$ cat config.mk
export PLATFORM = ihp-sg13g2
export DESIGN_NAME = inst_fetch
export DESIGN_NICKNAME = d
export VERILOG_FILES = /design/src/rtl/inst_fetch_pkg.sv /design/src/rtl/vaddr_xlate.sv /design/src/rtl/inst_fetch.sv
export SDC_FILE = /design/constraint.sdc
export NUM_CORES = 1
export LEC_CHECK = 0
export ABC_AREA = 1
export BUFFER_PORTS_ARGS = -buffer_cell sg13g2_buf_2
export CAP_MARGIN = 20
export CORE_AREA = 22 22 153 156
export CTS_CLUSTER_DIAMETER = 200
export DETAILED_ROUTE_END_ITERATION = 6
export DIE_AREA = 0 0 175 178
export PLACE_DENSITY = 0.8
export SYNTH_ARGS = -nofsm -noshare
export SYNTH_HDL_FRONTEND = slang
export SYNTH_SLANG_ARGS = --single-unit
$ cat constraint.sdc
create_clock -name clk -period 2.7 [get_ports clk]
set_input_delay 0.135 -clock clk [delete_from_list [all_inputs] [get_ports clk]]
set_output_delay 0.135 -clock clk [all_outputs]
set_load 0.05 [all_outputs]
$ cat src/rtl/inst_fetch_pkg.sv
// rtl/inst_fetch_pkg.sv - shared fetch-stage types, exception codes and address helpers
package inst_fetch_pkg;

    typedef enum logic [1:0] {
        S_IDLE = 2'd0,
        S_WAIT = 2'd1,
        S_DROP = 2'd2
    } fetch_state_t;

    localparam logic [4:0]  EXC_ADEL  = 5'd4;
    localparam logic [4:0]  EXC_IBE   = 5'd6;
    localparam logic [31:0] KSEG_MASK = 32'h1FFFFFFF;

    // kseg0 (100) and kseg1 (101) both map straight onto low physical memory
    function automatic logic is_kseg01(input logic [31:0] vaddr);
        return vaddr[31:30] == 2'b10;
    endfunction

endpackage

$ cat src/rtl/vaddr_xlate.sv
// rtl/vaddr_xlate.sv - combinational fixed-mapping virtual to physical translation
module vaddr_xlate
    import inst_fetch_pkg::*;
(
    input  logic [31:0] vaddr,
    output logic [31:0] paddr
);

    assign paddr = is_kseg01(vaddr) ? (vaddr & KSEG_MASK) : vaddr;

endmodule

$ cat src/rtl/inst_fetch.sv
// rtl/inst_fetch.sv - instruction fetch stage: req/ack bus read into a registered ir/ir_pc pair
module inst_fetch
    import inst_fetch_pkg::*;
#(
    parameter int unsigned  TIMEOUT_CYCLES = 255,
    parameter logic [31:0]  NOP_WORD       = 32'h00000000
) (
    input  logic        clk,
    input  logic        rest,
    input  logic [31:0] pc_addr,
    input  logic        flush,
    input  logic        id_ready,
    output logic        pc_hold,
    output logic        ibus_req,
    output logic [31:0] ibus_addr,
    input  logic        ibus_ack,
    input  logic [31:0] ibus_rdata,
    output logic [31:0] ir,
    output logic [31:0] ir_pc,
    output logic        ir_valid,
    output logic        ir_exc,
    output logic [4:0]  ir_exc_code
);

    localparam logic [7:0] TO_LAST = 8'(TIMEOUT_CYCLES - 1);

    fetch_state_t state, state_d;
    logic [7:0]   cnt, cnt_d;
    logic [31:0]  phys;
    logic [31:0]  ir_d, ir_pc_d, ibus_addr_d;
    logic         ir_valid_d, ir_exc_d, ibus_req_d;
    logic [4:0]   ir_exc_code_d;
    logic         load;
    logic         slot_free;
    logic         timeout;

    vaddr_xlate u_xlate (
        .vaddr (pc_addr),
        .paddr (phys)
    );

    assign slot_free = !ir_valid || id_ready;
    assign timeout   = (cnt == TO_LAST);
    assign pc_hold   = !(flush || load);

    always_comb begin
        state_d       = state;
        cnt_d         = cnt;
        ir_d          = ir;
        ir_pc_d       = ir_pc;
        ir_valid_d    = ir_valid && !id_ready;
        ir_exc_d      = ir_exc;
        ir_exc_code_d = ir_exc_code;
        ibus_req_d    = ibus_req;
        ibus_addr_d   = ibus_addr;
        load          = 1'b0;

        case (state)
            S_IDLE: begin
                if (flush) begin
                    ir_valid_d = 1'b0;
                end else if (slot_free && (pc_addr[1:0] != 2'b00)) begin
                    load          = 1'b1;
                    ir_d          = NOP_WORD;
                    ir_pc_d       = pc_addr;
                    ir_valid_d    = 1'b1;
                    ir_exc_d      = 1'b1;
                    ir_exc_code_d = EXC_ADEL;
                end else if (slot_free) begin
                    ir_pc_d     = pc_addr;
                    ibus_addr_d = phys;
                    ibus_req_d  = 1'b1;
                    cnt_d       = 8'd0;
                    state_d     = S_WAIT;
                end
            end
            S_WAIT: begin
                if (flush) begin
                    ir_valid_d = 1'b0;
                    // the bus cycle must complete; S_DROP swallows its result
                    if (ibus_ack || timeout) begin
                        ibus_req_d = 1'b0;
                        state_d    = S_IDLE;
                    end else begin
                        cnt_d   = cnt + 8'd1;
                        state_d = S_DROP;
                    end
                end else if (ibus_ack) begin
                    load          = 1'b1;
                    ir_d          = ibus_rdata;
                    ir_valid_d    = 1'b1;
                    ir_exc_d      = 1'b0;
                    ir_exc_code_d = 5'd0;
                    ibus_req_d    = 1'b0;
                    state_d       = S_IDLE;
                end else if (timeout) begin
                    load          = 1'b1;
                    ir_d          = NOP_WORD;
                    ir_valid_d    = 1'b1;
                    ir_exc_d      = 1'b1;
                    ir_exc_code_d = EXC_IBE;
                    ibus_req_d    = 1'b0;
                    state_d       = S_IDLE;
                end else begin
                    cnt_d = cnt + 8'd1;
                end
            end
            S_DROP: begin
                if (flush) begin
                    ir_valid_d = 1'b0;
                end
                if (ibus_ack || timeout) begin
                    ibus_req_d = 1'b0;
                    state_d    = S_IDLE;
                end else begin
                    cnt_d = cnt + 8'd1;
                end
            end
            default: begin
                ibus_req_d = 1'b0;
                state_d    = S_IDLE;
            end
        endcase
    end

    always_ff @(posedge clk or posedge rest) begin
        if (rest) begin
            state       <= S_IDLE;
            cnt         <= 8'd0;
            ir          <= NOP_WORD;
            ir_pc       <= 32'd0;
            ir_valid    <= 1'b0;
            ir_exc      <= 1'b0;
            ir_exc_code <= 5'd0;
            ibus_req    <= 1'b0;
            ibus_addr   <= 32'd0;
        end else begin
            state       <= state_d;
            cnt         <= cnt_d;
            ir          <= ir_d;
            ir_pc       <= ir_pc_d;
            ir_valid    <= ir_valid_d;
            ir_exc      <= ir_exc_d;
            ir_exc_code <= ir_exc_code_d;
            ibus_req    <= ibus_req_d;
            ibus_addr   <= ibus_addr_d;
        end
    end

endmodule

==> metrics.cfg, run 1 <==
[hold_path]
worst_hold_path_type=in2reg

[logic_synthesis]
ys.flop_type=dfrbpq_1
ys_types=22
synth_top_area_cell=dfrbpq_1
yosys_register_bits=110
synthTopCellsByCount=dfrbpq_1 (110), nand2_1 (104), o21ai_1 (96)
synthTopCellsByArea=dfrbpq_1 (64%), o21ai_1 (10%), nand2_1 (9.0%)
syn_area_um2=8400
netlist.area_leader.share_pct=64.2
yosysSeqAreaShare_pct=64.2
synth_cells=481
synth.avg_cell_area_um2=17.5
ys_warn_count=1
synth_most_common_cell=dfrbpq_1

[cts]
cts_tree=done
clk_pin_slew_ns=0.04
clock_latency_ns=0.33
cts.htree.levels=4
cts_resized=0
clock_path_buffers=2
ctsRootBufferMaster=buf_4
cts_buffers=17
cts_num_sinks=110

[layout]
syn_to_final_growth_pct=36.1
drive_above_1_share_pct=27.6
instances_no_fill=753
final_net_count=822
antennaDiodeCount=0

[global_route]
antenna_found_initial=0
overflow=0
track_usage_pct=8.83
grt_pass1_vias=4286
grt_max_degree=17
grt_pass1_wl_mm=30.9

[die]
start_util_pct=48.6
die_height_um=178
die_area_um2=31200
fp.dieW_um=175
ios=174
core_um2=17300
nWellTaps=0
fp-row-count=35

[drt]
firstDrtPassIters=4
postRouteWirelength_mm=20.7
drt_iter0_drc=224
ant_nets=0
wire_per_inst_um=27.5
drc=0
drt-vias-per-instance=5.59
via_count=4206

[sta]
setup_violations=0
fmax_ghz=0.568
fin_tns_setup_ns=0
clock_skew_ns=0.00384
drv_fanout=1
max_slew_margin_pct=85.6
period_share_pct=65.2
layout_setup_ws_ns=0.939
hold_violations=0
worst_pin_slew_ns=0.360
grt_setup_unrepaired=false
slew_violations=0
finalCriticalPeriod_ns=1.76

[run_status]
violations=max-fanout violations
status=complete, but fails checks

[setup_path]
crit_type=reg2reg
path_max_fanout=8
cp.arrival_ns=1.96
endpoint_kind=register
cp-start-kind=register
required_ns=2.90

[placement]
dpl.cell_count=673
gp_congestion=0.604
io_buffers=170
pre_cts_ws_ns=0.947
dp_hpwl_mm=15.2

[run]
cap_violations=0

[pwr]
p_per_area_nw_per_um2=395
p_leak_nw=462
worst_ir_drop_vdd_uv=5470

## metrics by stage
step / power, mW / instance area [µm²] / utilization [%] / hold slack, ns
detailed placement: 3.65 / 10000 / 58.0 / 0.274
CTS: 4.52 / 11400 / 66.1 / 0.00702
finish: 4.51 / 11400 / 66.1 / 0.0248
global placement: 3.63 / 10000 / 58.0 / 0.265
global route: 4.65 / 11400 / 66.1 / 0.00220
floorplan: 3.32 / 8410 / - / 0.245
## path summary, 6_finish.rpt
kind                       cells after the start  slack [ns]       endpoint          from
setup reg to reg                               8        0.94         ir[16]      state[1]
hold reg to reg                                1        0.28   ibus_addr[0]  ibus_addr[0]
setup / recovery                               8        0.94         ir[16]      state[1]
hold / removal                                 3        0.02  ibus_addr[30]   pc_addr[30]
min in group asynchronous                      2        0.15      ir_pc[29]          rest
max in group asynchronous                      5        1.84          ir[7]          rest
## what timing repair did
action,4_1_cts,5_1_grt
hold buffers,61,0
setup buffers,0,0
endpoints found under the hold margin,83,0
## cells in the final DEF (no fill, tap or decap)
cell           netlist  final
xnor2_1              1      1
tielo                1      3
nand2_2             11     11
buf_4                1      1
nor2b_1              4      4
nand3_1              7      7
buf_8                3     16
a21oi_1             17     17
mux2_1               3      3
dlygate4sd3_1        0     61
nand2b_1             2      2
buf_2                8    170
nor3_1               3      3
nor2_1              11     11
a21o_1               7      7
buf_1               10     42
inv_2                4      4
o21ai_1             96     96
dfrbpq_1           110    110
inv_4                2      2
nand2_1            104    104
nor2_2               4      4
inv_1               72     74
## critical path, stage by stage (launching register included)
cell and delay, ns:
dfrbpq_1 0.23, nor2_1 0.13, nand2_2 0.14, o21ai_1 0.34, nand2_2 0.19, buf_1 0.18
buf_1 0.15, buf_1 0.16, o21ai_1 0.12
## cell type report
class	count	area [µm²]
clock buffer	17	392
clock inverter	2	10.9
fill	783	5850
inverter	78	443
multi-input combinational	270	2330
sequential	110	5390
tie	3	21.8
timing repair buffer	273	2840
## metal layers
layer	vias up	global-route usage, %	wire [µm]
Metal1	2142	-	-
Metal2	1974	22.1	10800
Metal3	84	14.2	9420
Metal4	6	0	381
Metal5	-	0	34
## cells by family after synthesis
family                    count (synthesis)  synth area share [%]
other                                     1                0.0864
and+or+nand+nor                         146                  13.6
DFF                                     110                  64.2
muxes                                     3                 0.648
AOI/OAI and AO/OA                       120                  13.3
buffers and inverters                   100                  8.02
xor gates and xnor gates                  1                 0.173
## report_power, final
group	switching, mW	internal, mW
registers	0.113	2.55
logic	0.717	0.312
clock network	0.365	0.449
## registers in the layout, indices dropped and copies added, names as in the netlist
signal / cells
cnt: 8
ibus_addr: 32
ibus_req: 1
ir: 32
ir_exc_code: 2
ir_pc: 32
ir_valid: 1
state: 2
Power figures use the tool's default switching activity.
==> run 2: changes to the inputs <==
Clock period 2.7 ns to 1.7 ns, I/O delays scaled along.
==> run 2 against run 1 <==
Against the previous run: the flow still finishes with violations (max-fanout violations); routed wire length up 1.8%; register-to-register slack worse by 0.66 ns; worst hold slack better by 0.14 ns; final cell count up 2.0%; sequential power up 58%; setup slack worse by 0.76 ns; first-iteration DRC count down 23%; clock skew about the same; combinational power up 60%; die area unchanged; critical endpoint is now pc_hold; largest cell class unchanged.
==> metrics.cfg, run 2 (synthesis results as in run 1) <==
[placement]
dpl.cell_count=682  ; was 673
dp_hpwl_mm=15.2  ; about the same
gp_congestion=0.612  ; was 0.604
pre_cts_ws_ns=0.293  ; was 0.947 ns
io_buffers=170  ; unchanged

[drt]
wire_per_inst_um=27.4  ; was 27.5 µm
postRouteWirelength_mm=21.1  ; was 20.7 mm
via_count=4243  ; was 4206
drt-metal2-wl_mm=11.3  ; was 10.8 mm
drt_iter0_drc=173  ; was 224
drt-vias-per-instance=5.52  ; was 5.59
wl_metal4_um=350  ; was 381 µm
metal3WireLength_mm=9.36  ; was 9.42 mm
drc=0  ; unchanged
ant_nets=0  ; unchanged
firstDrtPassIters=4  ; unchanged

[layout]
drive_above_1_share_pct=27.9  ; was 27.6%
syn_to_final_growth_pct=38.2  ; was 36.1%
fill_cells=788  ; was 783
largestRegisters=ibus_addr: 32 flops, ir: 32 flops, ir_pc: 32 flops  ; unchanged
final_net_count=837  ; was 822
antennaDiodeCount=0  ; unchanged
final_common_cell=buf_2  ; unchanged
instances_no_fill=768  ; was 753
layout_common_cells=buf_2 (175), dfrbpq_1 (110), nand2_1 (104)  ; was buf_2 (170), dfrbpq_1 (110), nand2_1 (104)

[sta]
clock_skew_ns=0.00347  ; was 0.00384 ns
drv_fanout=1  ; unchanged
fin_tns_setup_ns=0  ; unchanged
layout_setup_ws_ns=0.174  ; was 0.939 ns
worst_pin_slew_ns=0.351  ; was 0.360 ns
max_slew_margin_pct=86.0  ; was 85.6%
timing.hold.ws_ns=0.165  ; was 0.0248 ns
setup_violations=0  ; unchanged
slew_violations=0  ; unchanged
fmax_ghz=0.655
period_share_pct=89.8
finalCriticalPeriod_ns=1.53
hold_violations=0  ; unchanged
grt_setup_unrepaired=false  ; unchanged

[setup_path]
cp.arrival_ns=1.44  ; was 1.96 ns
path_max_fanout=7  ; was 8
cp-start-kind=input pin  ; was register
required_ns=1.62  ; was 2.90 ns
crit_type=in2out  ; was reg2reg
endpoint_kind=output port  ; was register

[cts]
cts_setup_buffers=0  ; unchanged
clock_path_buffers=2  ; unchanged
cts_hold_buf=67  ; was 61
cts.htree.levels=4  ; unchanged
cts_resized=0  ; unchanged
cts_num_sinks=110  ; unchanged
ctsRootBufferMaster=buf_4  ; unchanged
cts_buffers=17  ; unchanged
clk_pin_slew_ns=0.04  ; about the same
cts_tree=done  ; unchanged
clock_latency_ns=0.33  ; about the same

[run]
cap_violations=0  ; unchanged

[global_route]
use_metal2_pct=23.5  ; was 22.1%
metal4_usage_pct=0.0595  ; was 0%
track_usage_pct=9.18  ; was 8.83%
grt_util_metal3_pct=14.3  ; was 14.2%
grt_pass1_vias=4419  ; was 4286
overflow=0  ; unchanged
antenna_found_initial=0  ; unchanged
busiest_layer=Metal2  ; unchanged
grt_max_degree=17  ; unchanged
grt_pass1_wl_mm=31.8  ; was 30.9 mm

[die]
die_height_um=178  ; unchanged
fp.dieW_um=175  ; unchanged
die_area_um2=31200  ; unchanged
core_um2=17300  ; unchanged
nWellTaps=0  ; unchanged
start_util_pct=48.6  ; unchanged
fp-row-count=35  ; unchanged
ios=174  ; unchanged

[pwr]
p_leak_nw=454  ; was 462 nW
design_power_total_mw=7.17  ; was 4.51 mW
p_per_area_nw_per_um2=618  ; was 395 nW/µm²
worst_ir_drop_vdd_uv=5410  ; was 5470 µV

[run_status]
violations=max-fanout violations  ; unchanged
status=complete, but fails checks  ; unchanged

[hold_path]
worst_hold_path_type=in2async  ; was in2reg

## run 2: cell types whose count changed in the layout (fill, tap and decap cells not counted)
cell           previous run  this run
buf_1                    42        46
buf_2                   170       175
dlygate4sd3_1            61        67
inv_2                     4         5
inv_1                    74        73
## run 2: final cells by class
type / instances / area [µm²] / share of cell area [%]
clock buffer: 17 / 392 / 3.38
clock inverter: 2 / 10.9 / 0.0939
inverter: 78 / 445 / 3.83
multi-input combinational: 270 / 2330 / 20.1
sequential: 110 / 5390 / 46.5
tie: 3 / 21.8 / 0.188
timing repair buffer: 288 / 3020 / 26.0
## run 2: worst max-delay path, cell delays in order
cell           delay (ns)
dlygate4sd3_1        0.37
buf_2                0.10
a21oi_1              0.13
nand2_2              0.16
o21ai_1              0.23
buf_1                0.17
nor2_1               0.05
buf_2                0.14
## run 2: worst paths after layout
check / slack (ns) / from / cells past startpoint / end
hold / removal: 0.16 / rest / 3 / ibus_addr[25]
setup reg to reg: 0.28 / state[1] / 7 / ir[6]
min in group clk: 0.28 / ibus_addr[0] / 1 / ibus_addr[0]
max in group asynchronous: 1.13 / rest / 5 / ibus_addr[18]
setup / recovery: 0.17 / flush / 8 / pc_hold
hold reg to reg: 0.28 / ibus_addr[0] / 1 / ibus_addr[0]
## run 2: where the power goes
group	internal (mW)	total, mW	switching, mW
clock	0.713	1.29	0.580
combinational	0.511	1.65	1.14
sequential	4.05	4.23	0.172
## run 2: per-layer routing
layer	vias up	part of all wire [%]
Metal1	2177	-
Metal2	1988	54
Metal3	78	44
Metal4	0	1.7
Metal5	-	0
## run 2: per-stage QoR
step	cell area (µm²)	util, %
final	11600	67.2
after global routing	11600	67.2
after CTS	11600	67.2
after detailed placement	10100	58.5
after global placement	10100	58.5
after floorplan	8410	-
==> run 3: changes to the inputs <==
Settings changed: BUFFER_PORTS_ARGS -buffer_cell sg13g2_buf_2 to unset, DONT_BUFFER_PORTS set to 1, PLACE_DENSITY 0.8 to 0.68.
==> run 3 against run 2 <==
Against the previous run: the run still ends with max-fanout violations unresolved; die area did not move; sequential share of layout area rose by 6.8 points; highest routed layer unchanged; critical path type is now reg2out; register-to-register slack improved by 0.02 ns; global-route usage fell by 1.1 points; non-clock buffer count fell by 163.
==> metrics.cfg, run 3 (synthesis results as in run 1) <==
[sta]
fmax_ghz=0.650  ; was 0.655 GHz
finalCriticalPeriod_ns=1.54  ; was 1.53 ns
period_share_pct=90.5  ; was 89.8%
clock_skew_ns=0.00607  ; was 0.00347 ns
max_slew_margin_pct=82.6  ; was 86.0%
worst_pin_slew_ns=0.437  ; was 0.351 ns
drv_fanout=1  ; unchanged
fin_tns_setup_ns=0  ; unchanged
timing.hold.ws_ns=0.0427  ; was 0.165 ns
grt_setup_unrepaired=false  ; unchanged
setup_violations=0  ; unchanged
slew_violations=0  ; unchanged
hold_violations=0  ; unchanged

[global_route]
antenna_found_initial=0  ; unchanged
grt_max_degree=17  ; unchanged
grt_pass1_vias=3741  ; was 4419
overflow=0  ; unchanged
grt_pass1_wl_mm=27.9  ; was 31.8 mm
track_usage_pct=8.11  ; was 9.18%

[layout]
drive_above_1_share_pct=6.61  ; was 27.9%
area.sequential_um2=5390  ; unchanged
antennaDiodeCount=0  ; unchanged
final_common_cell=dfrbpq_1  ; was buf_2
multi_input_area_um2=2330  ; unchanged
fill_cells=860  ; was 788
instances_no_fill=605  ; was 768
largestRegisters=ibus_addr: 32 flops, ir: 32 flops, ir_pc: 32 flops  ; unchanged
final_net_count=674  ; was 837
layout_common_cells=dfrbpq_1 (110), nand2_1 (104), o21ai_1 (96)  ; was buf_2 (175), dfrbpq_1 (110), nand2_1 (104)
syn_to_final_growth_pct=20.5  ; was 38.2%

[drt]
postRouteWirelength_mm=18.7  ; was 21.1 mm
metal3WireLength_mm=8.53  ; was 9.36 mm
drt-metal2-wl_mm=9.95  ; was 11.3 mm
drc=0  ; unchanged
wire_per_inst_um=31.0  ; was 27.4 µm
drt-vias-per-instance=6.02  ; was 5.52
ant_nets=0  ; unchanged
via_count=3643  ; was 4243
drt_iter0_drc=129  ; was 173
wl_metal4_um=245  ; was 350 µm
firstDrtPassIters=4  ; unchanged

[pwr]
p_per_area_nw_per_um2=679  ; was 618 nW/µm²
p_seq_share_pct=72.1  ; was 58.9%
p_leak_nw=523  ; was 454 nW
p_sw_mw=1.83  ; was 1.89 mW
worst_ir_drop_vdd_uv=5500  ; was 5410 µV
clkPwrFrac_pct=19.1  ; was 18.0%
p_comb_share_pct=8.8  ; was 23.0%
p_int_mw=5.04  ; was 5.28 mW
netSwitchingFraction_pct=26.6  ; was 26.4%

[setup_path]
cp-start-kind=register  ; was input pin
endpoint_kind=output port  ; unchanged
crit_type=reg2out  ; was in2out
cp.arrival_ns=1.45  ; was 1.44 ns
path_max_fanout=6  ; was 7
required_ns=1.62  ; about the same

[cts]
cts_tree=done  ; unchanged
ctsRootBufferMaster=buf_4  ; unchanged
cts_buffers=17  ; unchanged
clock_path_buffers=2  ; unchanged
cts_num_sinks=110  ; unchanged
clk_pin_slew_ns=0.04  ; about the same
cts_resized=0  ; unchanged
cts.htree.levels=4  ; unchanged
clock_latency_ns=0.33  ; about the same

[die]
die_area_um2=31200  ; unchanged
fp-row-count=35  ; unchanged
fp.dieW_um=175  ; unchanged
ios=174  ; unchanged
core_um2=17300  ; unchanged
nWellTaps=0  ; unchanged
start_util_pct=48.6  ; unchanged
die_height_um=178  ; unchanged

[run_status]
violations=max-fanout violations  ; unchanged
status=complete, but fails checks  ; unchanged

[placement]
io_buffers=0  ; was 170
gp_congestion=0.596  ; was 0.612
dpl.cell_count=517  ; was 682
dp_hpwl_mm=14.3  ; was 15.2 mm

[hold_path]
worst_hold_path_type=in2reg  ; was in2async

[run]
cap_violations=0  ; unchanged

run 3: cell count changes in the layout (fill, tap and decap cells not counted):
cell	before	now
dlygate4sd3_1	67	69
buf_1	46	55
buf_2	175	1
run 3: cell type report:
cell class / instances / share of cell area [%]
flip-flops and latches: 110 / 53.3
multi-input cells: 270 / 23.0
repair buffers: 125 / 15.2
inverters: 78 / 4.39
clock buffers: 17 / 3.87
tie cells: 3 / 0.215
clock inverters: 2 / 0.108
run 3: timing repair:
action,4_1_cts,5_1_grt
setup buffers,0,0
hold endpoints to repair,97,0
hold buffers,69,0
run 3: power groups by stage:
stage | combinational [mW] | sequential [mW] | clock, mW
detailed placement | 0.495 | 5.00 | 0
finish | 0.604 | 4.95 | 1.31
global placement | 0.472 | 5.00 | 0
floorplan | 0.384 | 4.88 | 0
global route | 0.675 | 5.00 | 1.42
CTS | 0.596 | 4.97 | 1.34
run 3: final timing paths:
kind | start | end | slack [ns] | cells after the start
min in group asynchronous | rest | ir[21] | 0.11 | 2
hold / removal | flush | ir_pc[0] | 0.04 | 3
max in group asynchronous | rest | ibus_addr[27] | 1.21 | 3
setup reg to reg | state[1] | ir[17] | 0.30 | 7
setup / recovery | state[1] | pc_hold | 0.16 | 6
hold reg to reg | cnt[2] | cnt[2] | 0.31 | 2
run 3: metrics by stage:
step / utilization (%) / total power, mW / instance area [µm²] / setup WS [ns]
after floorplan: - / 5.26 / 8410 / 0.444
after global placement: 49.7 / 5.47 / 8590 / 0.396
after detailed placement: 49.7 / 5.50 / 8590 / 0.314
after CTS: 58.6 / 6.90 / 10100 / 0.160
after global routing: 58.6 / 7.09 / 10100 / 0.0474
final: 58.6 / 6.87 / 10100 / 0.161
run 3: worst max-delay path, cell delays in order (launching register included):
cell      delay, ns
dfrbpq_1       0.22
nor2_1         0.12
nand2_2        0.14
o21ai_1        0.22
buf_1          0.17
nor2_1         0.06
buf_1          0.19
run 3: layer usage:
| metal | track usage (%) | part of all wire [%] | vias to the layer above |
|---|---|---|---|
| Metal1 | - | - | 1840 |
| Metal2 | 20.1 | 53 | 1757 |
| Metal3 | 13.2 | 46 | 46 |
| Metal5 | 0 | 0 | - |
| Metal4 | 0 | 1.3 | 0 |
